--- src/rtl/fetch_sequencer.sv ---
// Instruction-fetch sequencer: owns the program counter, drives the word address into a
// combinational instruction memory, and registers each fetched word into a one-entry slot
// offered to decode over a valid/ready handshake. Handles stalls, redirects and halt words.
// Optional macro FETCH_BOUNDS_CHECK_EN: out-of-range fetches raise a sticky fetch_fault and
// halt, instead of wrapping the fetch address modulo the memory depth.
module fetch_sequencer #(
  parameter logic [31:0] RESET_PC  = 32'h0000_0000,
  parameter int unsigned IMEM_AW   = 2,
  parameter logic [31:0] HALT_WORD = 32'hFFFF_FFFF
) (
  input  logic               clk,
  input  logic               rst_n,
  input  logic               start,
  output logic [IMEM_AW-1:0] imem_addr,
  input  logic [31:0]        imem_data,
  input  logic               redirect_valid,
  input  logic [31:0]        redirect_pc,
  output logic               inst_valid,
  input  logic               inst_ready,
  output logic [31:0]        inst,
  output logic [31:0]        inst_pc,
  output logic               halted,
  output logic [31:0]        fetch_count,
  output logic               fetch_fault
);

  typedef enum logic [1:0] {StIdle, StFetch, StHalt} state_e;

  state_e      state_q, state_d;
  logic [31:0] pc_q, pc_d;
  logic        inst_valid_q, inst_valid_d;
  logic [31:0] inst_q, inst_d;
  logic [31:0] inst_pc_q, inst_pc_d;
  logic        halted_q, halted_d;
  logic [31:0] fetch_count_q, fetch_count_d;
  logic        fault_q, fault_d;

  logic transfer, slot_free, out_of_range, can_resume;

  assign transfer  = inst_valid_q & inst_ready;
  assign slot_free = ~inst_valid_q | inst_ready;

`ifdef FETCH_BOUNDS_CHECK_EN
  assign out_of_range = (pc_q[31:IMEM_AW+2] != '0);
  assign can_resume   = ~fault_q;
`else
  assign out_of_range = 1'b0;
  assign can_resume   = 1'b1;
`endif

  // Next-state: handshake drain, then per-state fetch control (redirect beats capture/halt).
  always_comb begin
    state_d       = state_q;
    pc_d          = pc_q;
    inst_valid_d  = inst_valid_q;
    inst_d        = inst_q;
    inst_pc_d     = inst_pc_q;
    halted_d      = halted_q;
    fetch_count_d = fetch_count_q;
    fault_d       = fault_q;

    if (transfer) begin
      inst_valid_d  = 1'b0;
      fetch_count_d = fetch_count_q + 32'd1;
    end

    unique case (state_q)
      StIdle: begin
        if (start) state_d = StFetch;
      end
      StFetch: begin
        if (redirect_valid) begin
          pc_d         = {redirect_pc[31:2], 2'b00};
          inst_valid_d = 1'b0;
        end else if (slot_free) begin
          if (out_of_range) begin
            fault_d  = 1'b1;
            state_d  = StHalt;
            halted_d = 1'b1;
          end else if (imem_data == HALT_WORD) begin
            // Halt word is never issued; pc stays on it so resume continues past it.
            state_d  = StHalt;
            halted_d = 1'b1;
          end else begin
            inst_d       = imem_data;
            inst_pc_d    = pc_q;
            inst_valid_d = 1'b1;
            pc_d         = pc_q + 32'd4;
          end
        end
      end
      StHalt: begin
        if (start && can_resume) begin
          state_d  = StFetch;
          pc_d     = pc_q + 32'd4;
          halted_d = 1'b0;
        end
      end
      default: state_d = StIdle;
    endcase
  end

  // State registers with asynchronous active-low reset.
  always_ff @(posedge clk or negedge rst_n) begin
    if (!rst_n) begin
      state_q       <= StIdle;
      pc_q          <= RESET_PC;
      inst_valid_q  <= 1'b0;
      inst_q        <= 32'd0;
      inst_pc_q     <= 32'd0;
      halted_q      <= 1'b0;
      fetch_count_q <= 32'd0;
      fault_q       <= 1'b0;
    end else begin
      state_q       <= state_d;
      pc_q          <= pc_d;
      inst_valid_q  <= inst_valid_d;
      inst_q        <= inst_d;
      inst_pc_q     <= inst_pc_d;
      halted_q      <= halted_d;
      fetch_count_q <= fetch_count_d;
      fault_q       <= fault_d;
    end
  end

  assign imem_addr   = pc_q[IMEM_AW+1:2];
  assign inst_valid  = inst_valid_q;
  assign inst        = inst_q;
  assign inst_pc     = inst_pc_q;
  assign halted      = halted_q;
  assign fetch_count = fetch_count_q;
`ifdef FETCH_BOUNDS_CHECK_EN
  assign fetch_fault = fault_q;
`else
  assign fetch_fault = 1'b0;
`endif

endmodule

--- config.mk ---
export PLATFORM = asap7
export DESIGN_NAME = fetch_sequencer
export DESIGN_NICKNAME = d
export VERILOG_FILES = /design/src/rtl/fetch_sequencer.sv
export SDC_FILE = /design/constraint.sdc
export NUM_CORES = 1
export LEC_CHECK = 0
export BUFFER_PORTS_ARGS = -buffer_cell BUFx2_ASAP7_75t_R
export CAP_MARGIN = 5
export CORE_AREA = 1 1 14.4 14.6
export CORNER = TC
export DETAILED_ROUTE_END_ITERATION = 7
export DIE_AREA = 0 0 15.4 15.6
export PLACE_DENSITY = 0.8
export SYNTH_ARGS = -nofsm -noshare
export SYNTH_HDL_FRONTEND = slang
export SYNTH_SLANG_ARGS = --single-unit
--- constraint.sdc ---
# times in ps, capacitances in fF
create_clock -name clk -period 465 [get_ports clk]
set_input_delay 46.5 -clock clk [delete_from_list [all_inputs] [get_ports clk]]
set_output_delay 46.5 -clock clk [all_outputs]
set_load 3 [all_outputs]
---- Word level (Yosys, flattened, before mapping) ----
Index checks and enable logic that the tools add are counted.
word-level totals
  flip-flop bits (word level) ............. 132
  output and inout port bits .............. 101
  bits of input ports ..................... 69
cells by class
  equal/unequal tests ..................... 10
  add/subtract/negate cells ............... 2
  reductions and logical operators ........ 7
  bitwise operators ....................... 5
  multiplexer cells ....................... 20
operators by type and width
  kind                                                                   count
  32-bit two-way mux                                                     4
  32-bit one-hot mux with 2 select lines                                 1
  32-bit by 1-bit adder with 32-bit output, second input constant        1
  32-bit by 3-bit adder with 32-bit output, second input constant        1
  32-bit equality test, second input constant                            1
  4-bit AND reduction                                                    3
  1-bit two-way mux                                                      9
  2-bit two-way mux                                                      4
  2-bit != test, second input constant                                   4
  3-bit != test, second input constant                                   2
  5-bit AND reduction                                                    1
  2-bit one-hot mux with 2 select lines                                  1
  1-bit NOT                                                              3
  2-bit by 1-bit equality test with 1-bit output, second input constant  1
  2-bit equality test, second input constant                             1
  2-bit zero test                                                        1
  2-bit by 1-bit != test with 1-bit output, second input constant        1
  1-bit one-hot mux with 2 select lines                                  1
  2-bit nonzero test                                                     1
  2-bit OR reduction                                                     1
  1-bit bitwise AND                                                      1
  1-bit bitwise OR                                                       1

---- Depth between registers and ports, before layout ----
Gate-level depths: netlist of the first run.
  word-level depth ........................ 6
  depth in mapped cells ................... 8

---- Worst setup path after synthesis of the first run ----
OpenSTA, ideal clock, no wires.
  path kind ............................... reg-to-reg
  start point ............................. register inst_valid_q, in the netlist inst_valid
  end point ............................... register fetch_count_q[31], in the netlist fetch_count[31]
  required time ........................... 437.2 ps
  cell stages (with the launch flop) ...... 8
  setup time .............................. 27.8 ps
  slack ................................... 128.8 ps
  path buffers ............................ 2
  clock period less this slack ............ 336.2 ps
  arrival ................................. 308.4 ps
  path through ............................ DFFASRHQNx1 > OR5x1 > OR3x1 > BUFx6f > OR3x1 > BUFx6f > OR5x1 > XNOR2x1
between the ends
  longest elaborated chain between the ends .. 1
RTL lines
  element                 line  RTL
  start, declared         31    logic inst_valid_q, inst_valid_d;
  start signal, assigned  117   inst_valid_q <= inst_valid_d;
  1-bit bitwise AND       40    assign transfer = inst_valid_q & inst_ready;
  end signal, assigned    121   fetch_count_q <= fetch_count_d;
  end, declared           35    logic [31:0] fetch_count_q, fetch_count_d;
Every way passes these cells.
A chain may end at the register's enable or synchronous reset.

---- Worst setup path after layout of the first run ----
  start point ............................. register pc_q[10]
  end point ............................... register pc_q[22]
between the ends
  longest elaborated chain between the ends .. 5
  elaborated cells on any way between the ends .. 6
  those cells by class .................... add/sub: 1; mux: 5
RTL lines
  element                                       line    RTL
  start, declared                               30      logic [31:0] pc_q, pc_d;
  start signal, assigned                        116     pc_q <= pc_d;
  32-bit by 3-bit adder with 32-bit output (*)  88, 95
  32-bit two-way mux                            80      end else if (imem_data == HALT_WORD) begin
  32-bit two-way mux                            75      end else if (slot_free) begin
  32-bit two-way mux                            72      if (redirect_valid) begin
  32-bit one-hot mux with 2 select lines (*)    67      unique case (state_q)
Mark *: on every way between the ends. The rest lies on a longest branch, timed or not. The select of a mux whose other input is x is not followed.

==> results.md, run 1 <==
- RSZ-0062 raised after global routing: no
- Final Net Count: roughly 1100
- Die W: between 15 and 20 um
- Stages on worst setup path: 6
- Setup Crit Path Kind: reg2reg
- Non-Filler Instances: 1120
- Status: completed
- Min cycle time layout: 361 ps
- 1st-iter DRT viols: 263
- Routability-driven placement congestion ratio: between 0.5 and 0.6
- Wire length of the first global-routing pass: 3160 um
- Hpwl dp: 1420 um
- Port Buffers: 164
- N_diodes: 0
- H-tree Lvls: 4
- Post-Route WL: ~2000 um
- Clock Root Buffer: BUFx4
- CP arrival: 421 ps
- Critical path's most frequent cell: OR4x1
- CP delay by family, top: simple AND/OR/NAND/NOR gates
- Fillers: 945
- Hold Crit Depth: 4
- CP required: between 500 and 600 ps
- Overflow after GRT: 0
- Ys flop type: DFFASRHQNx1
- Final core utilization: around 68%
- Multi-input gate area: 39.1 sq um
- Setup violations, final: 0
- Worst hold path class: in2reg
- Clk buf depth: 2
- YS warnings: 1
- CP Capture Type: flop
- Max-Cap Viols: 0
- Share of layout cells above drive strength 1: 38.2%
- Die height: 15.6 um
- Area Overhead vs Synth: 28.4%
- CP max-delay cell: DFFASRHQNx1
- Largest net degree at the start of global routing: between 80 and 90
- Worst-case reg-to-reg path depth: 6
- CTS clk-pin slew, worst paths: 16 ps
- Final Instance Area: 123 sq um
- Post-synthesis register bit count: 128
- Row count: 50
- Vias in the first global route: 6675
- PD cells: 9210 nW/um^2
- Num CTS Buffers: 17
- Leakage power: 0.0823 uW
- Startpoint Class: flop
- Synth async-reset ratio: 100%
- Initial core utilization: 53.3%
- Clk_skew: 5.56 ps
- Synthesized instance count: between 600 and 700
- Setup Total Neg Slack: 0 ps
- Inst Count DP: 1038
- Pre-antenna DRT Iters: 4
- Core area: 180 sq um
- Worst-Margin Slew: 166 ps
- Power share of the combinational group: 31.4%
- Max-slew violations: 0
- Net Sw Frac: 34.4%
- Full die area: about 240 sq um
- Worst path cell trace: OR4x1, OR4x1, OR5x1, OR3x1, AO21x1, AOI22x1
- DRC viols: 0
- Syn Area/Cell: 0.142 sq um
- Register Area: ~49 sq um
- Peak supply drop: approximately 0.0033 V
- Clock share of power: 30.1%
- Synth cell types: 28
- Post-synthesis sequential area ratio: 50.5%
- Sink Count: 128
- Max stage delay on crit path: 82 ps
- Psw: between 300 and 400 uW
- CTS tree: built
- Cell Area, Placed: ~110 sq um
- Highest Clock Rate: approximately 2800 MHz
- Final Cycle Share: 77.7%
- GRT Total Usage: 10.0%
- Relative slew margins: between 40% and 50%
- Drt via density: approximately 6.6
- Vias: roughly 7400
- Setup Fix Bufs, Post-CTS: 0
- Internal Power: roughly 740 uW
- Crit path buf inv count: 0
- Routed Antenna Nets: 0
- DR WL/cell: 1.79 um
- Final hold vios: 0
- I/O pin count: 170
- CP max FO: 8
- Syn Std Cell Area: 96.0 sq um
- Worst-Skew Late Latency: 83 ps
- Reg power frac: 38.5%
## routing by layer
metal	vias to the layer above	global-route usage, %	routed length (um)
M3	530	19.4	982
M7	-	0	0
M5	2	3.54	96
M1	2740	-	-
M6	0	0	0
M2	3965	23.1	713
M4	115	3.35	210
## tightest hold or removal path, stage by stage
cell and delay, ps:
BUFx2 15, BUFx2 18, OAI21x1 11, AOI22x1 9
## layout make-up
type	instances	share of cell area [%]
clock buffers	22	3.49
multi-input cells	383	31.7
flip-flops and latches	128	39.4
repair buffers	221	13.2
inverters	125	4.45
tie cells	131	4.65
well taps	100	2.37
clock inverters	10	0.734
## kinds of logic (layout without fill, tap and decap cells)
kind of cell,Yosys count,in the layout,share of synthesized area [%]
AND/OR/NAND/NOR,183,183,17.3
AO/OA/AOI/OAI,173,173,18.9
buffers and inverters,162,378,8.67
flip-flops,128,128,50.5
XOR/XNOR,27,27,4.54
other,2,131,0.0911
## final timing paths
path / start / endpoint / slack (ps)
worst max-delay path: pc_q[10] / pc_q[22] / 104
worst min-delay path: redirect_pc[16] / pc_q[16] / 3
worst max register to register: pc_q[10] / pc_q[22] / 104
worst min register to register: halted / halted / 56
max in group asynchronous: rst_n / fetch_count[15] / 335
min in group asynchronous: rst_n / pc_q[21] / 7
## flip-flops by register name (all words and copies together) (netlist names)
signal,cells
fetch_count,32
halted,1
inst,32
inst_pc,30
inst_valid,1
pc_q,30
state_q,2
## metrics by stage
step	hold slack [ps]	power [uW]	worst slack (ps)
after floorplan	25.3	689	129
after global placement	56.7	788	104
after detailed placement	56.7	792	100
after CTS	0.0506	1140	106
after global routing	-0.515	1170	93.6
final	2.86	1130	104
## layout by cell type (no fill, tap or decap), types with 18 or more instances in the layout
cell type / count
AND2x2: 42
AO21x1: 63
BUFx10: 18
BUFx2: 213
DFFASRHQNx1: 128
INVx1: 124
NAND2x1: 38
OA21x2: 52
OR3x1: 37
OR4x1: 18
TIEHIx1: 128
XNOR2x2: 25
## cells in the mapped netlist (2+ instances only)
library cell  instances  area, sq um
XNOR2x1               2        0.350
INVx1               124         5.42
AND3x1                5        0.437
OA211x2               4        0.467
AOI21x1               4        0.467
AO21x1               63         5.51
AND4x1                9        0.919
BUFx6f                2        0.292
AND2x2               42         3.67
BUFx2                35         2.55
OAI21x1              16         1.87
OR4x1                18         1.84
AOI22x1              11         1.60
AO221x1               2        0.292
OAI22x1               2        0.292
AO22x1                8         1.05
NOR2x1               15         1.31
NAND2x1              38         3.32
XNOR2x2              25         4.01
AO32x1               11         1.28
DFFASRHQNx1         128         48.5
OR5x1                 6        0.700
OR3x1                37         3.24
OR2x2                13         1.14
OA21x2               52         5.31
## power groups by stage
stage | Sequential [uW] | Clock, uW | Combinational (uW)
after global routing | 442 | 355 | 374
after global placement | 441 | 0 | 347
after detailed placement | 442 | 0 | 350
after floorplan | 431 | 0 | 257
after CTS | 437 | 344 | 354
final | 437 | 341 | 357
## timing repair
action                                 4_1_cts  5_1_grt
hold buffers                                24       26
resized for setup                            0        0
endpoints found under the hold margin       64       26
(Power assumes the default switching activity.)
==> run 2: changes to the inputs <==
--- a/config.mk
+++ b/config.mk
@@ -7,11 +7,11 @@
 export LEC_CHECK = 0
 export BUFFER_PORTS_ARGS = -buffer_cell BUFx2_ASAP7_75t_R
 export CAP_MARGIN = 5
-export CORE_AREA = 1 1 14.4 14.6
+export CORE_AREA = 1 1 15 15.2
 export CORNER = TC
 export DETAILED_ROUTE_END_ITERATION = 7
-export DIE_AREA = 0 0 15.4 15.6
-export PLACE_DENSITY = 0.8
+export DIE_AREA = 0 0 16 16.2
+export PLACE_DENSITY = 0.78
 export SYNTH_ARGS = -nofsm -noshare
 export SYNTH_HDL_FRONTEND = slang
 export SYNTH_SLANG_ARGS = --single-unit
==> constraint.sdc (replaced) <==
# times in ps, capacitances in fF
create_clock -name clk -period 310 [get_ports clk]
set_input_delay 31 -clock clk [delete_from_list [all_inputs] [get_ports clk]]
set_output_delay 31 -clock clk [all_outputs]
set_load 3 [all_outputs]
==> results.md, run 2 (synthesized netlist as in run 1, its figures left out) <==
- Reg2reg start: fetch_count[13]
- Share of layout cells above drive strength 1: 45.0%
- Hpwl dp: 1560 um
- RSZ-0062 raised after global routing: yes
- Clk buf depth: 2
- Worst-case reg-to-reg path depth: 6
- Worst-Skew Late Latency: 83 ps
- CP Capture Type: flop
- I/O pin count: 170
- Vias: 7754
- CP max-delay cell: DFFASRHQNx1
- GR Layer Usage M3: a little over a fifth
- Pre-antenna DRT Iters: 5
- Clock Root Buffer: BUFx4
- Worst-Margin Slew: 152 ps
- Final total power: 1760 uW
- Final Instance Area: 133 sq um
- Overflow after GRT: 0
- Min cycle time layout: 305 ps
- Most frequent cells in the layout: 269 x BUFx2, 128 x DFFASRHQNx1, 128 x TIEHIx1
- Max-Cap Viols: 0
- PD cells: between 10000 and 15000 nW/um^2
- Status: completed
- Worst R2R Setup Slack: approximately 5 ps
- Setup violations, final: 0
- CP arrival: 367 ps
- Register Area: ~49 sq um
- 1st-iter DRT viols: 93
- Min-delay src: imem_data[16]
- Relative slew margins: 52.4%
- Pre-CTS WS: -5.74 ps
- GRT Total Usage: 10.3%
- DR WL/cell: 1.77 um
- Row count: 52
- CP required: 372 ps
- RR Endpoint: fetch_count[31]
- H-tree Lvls: 4
- CP max FO: 7
- Post-Route WL: around 2200 um
- Inst Count DP: 1099
- Cell Area, Placed: around 120 sq um
- Hold Crit Endpoint: inst[16]
- Highest Clock Rate: around 3300 MHz
- Startpoint Class: flop
- Max-slew violations: 0
- Final Cycle Share: 98.4%
- Port Buffers: 164
- Busiest grt layer: M2
- M2 usage: about 22%
- Worst hold path class: in2reg
- Area Overhead vs Synth: 38.9%
- CTS tree: built
- Wire length of the first global-routing pass: 3490 um
- Leakage power: about 0.095 uW
- Hold Crit Depth: 4
- Final Net Count: 1194
- M4 Resource Use GR: 3.17%
- Min setup slack post-route: 5.02 ps
- Core area: around 200 sq um
- Most common cell after layout, fill and taps aside: BUFx2
- DRC viols: 0
- Setup Crit Path Kind: reg2reg
- Initial core utilization: ~49%
- Fillers: 941
- Largest net degree at the start of global routing: between 40 and 50
- Peak supply drop: 0.00444 V
- Vias in the first global route: 7457
- Final hold vios: 0
- N_diodes: 0
- Sink Count: 128
- CTS clk-pin slew, worst paths: 15 ps
- Worst path cell trace: OR3x1, OR2x2, OR4x1, OR3x2, OR5x1, XNOR2x1
- Non-Filler Instances: 1242
- Clk_skew: 5.21 ps
- Max stage delay on crit path: 61 ps
- Die W: 16 um
- Routed Antenna Nets: 0
- Full die area: approximately 260 sq um
- Setup Total Neg Slack: 0 ps
- Drt via density: ~6.2
- Multi-input gate area: 39.3 sq um
- Num CTS Buffers: 17
- Routability-driven placement congestion ratio: about 0.55
- Die height: between 15 and 20 um
## run 2: critical path: cells and delay by family, from the launching register on
kind / cells / cell delay [ps]
XOR/XNOR: 1 / 15
flip-flops: 1 / 61
AND/OR/NAND/NOR: 5 / 206
## run 2: worst max path at each step
stage	cells past startpoint	end	slack, ps	startpoint
floorplan	7	fetch_count[31]	-26	inst_valid
global placement	6	fetch_count[31]	-2	fetch_count[15]
detailed placement	6	fetch_count[31]	-6	fetch_count[15]
CTS	6	fetch_count[31]	-2	fetch_count[15]
global route	6	fetch_count[31]	-3	fetch_count[14]
finish	6	fetch_count[31]	5	fetch_count[13]
## run 2: final cells by class
type	instances	area share, %
Sequential cell	128	36.4
Multi-Input combinational cell	383	29.4
Timing Repair Buffer	339	19.7
Tie cell	131	4.30
Inverter	125	4.11
Clock buffer	21	3.09
Tap cell	104	2.27
Clock inverter	11	0.711
## run 2: through the flow
step | hold WS [ps] | util (%)
after floorplan | 9.84 | -
after global placement | 47.3 | 61.4
after detailed placement | 48.2 | 61.4
after CTS | 0.223 | 67.2
after global routing | 0.359 | 68.2
final | 3.93 | 68.2
## run 2: what timing repair did
| item | CTS | global route |
|---|---|---|
| endpoints found under the hold margin | 99 | 21 |
| setup buffers | 0 | 5 |
| hold buffers | 86 | 20 |
| resized for setup | 3 | 1 |
| pin swaps | 0 | 8 |
| endpoints found under the setup margin | 7 | 10 |
## run 2: power by group
| part | switching, uW | internal [uW] |
|---|---|---|
| Combinational | 341 | 299 |
| Sequential | 50.1 | 573 |
| Clock | 210 | 290 |
## run 2: routing by layer
layer	vias to the layer above	wire, um
M1	2976	-
M2	4112	754
M3	545	1110
M4	121	219
M5	0	114
M6	0	0
M7	-	0
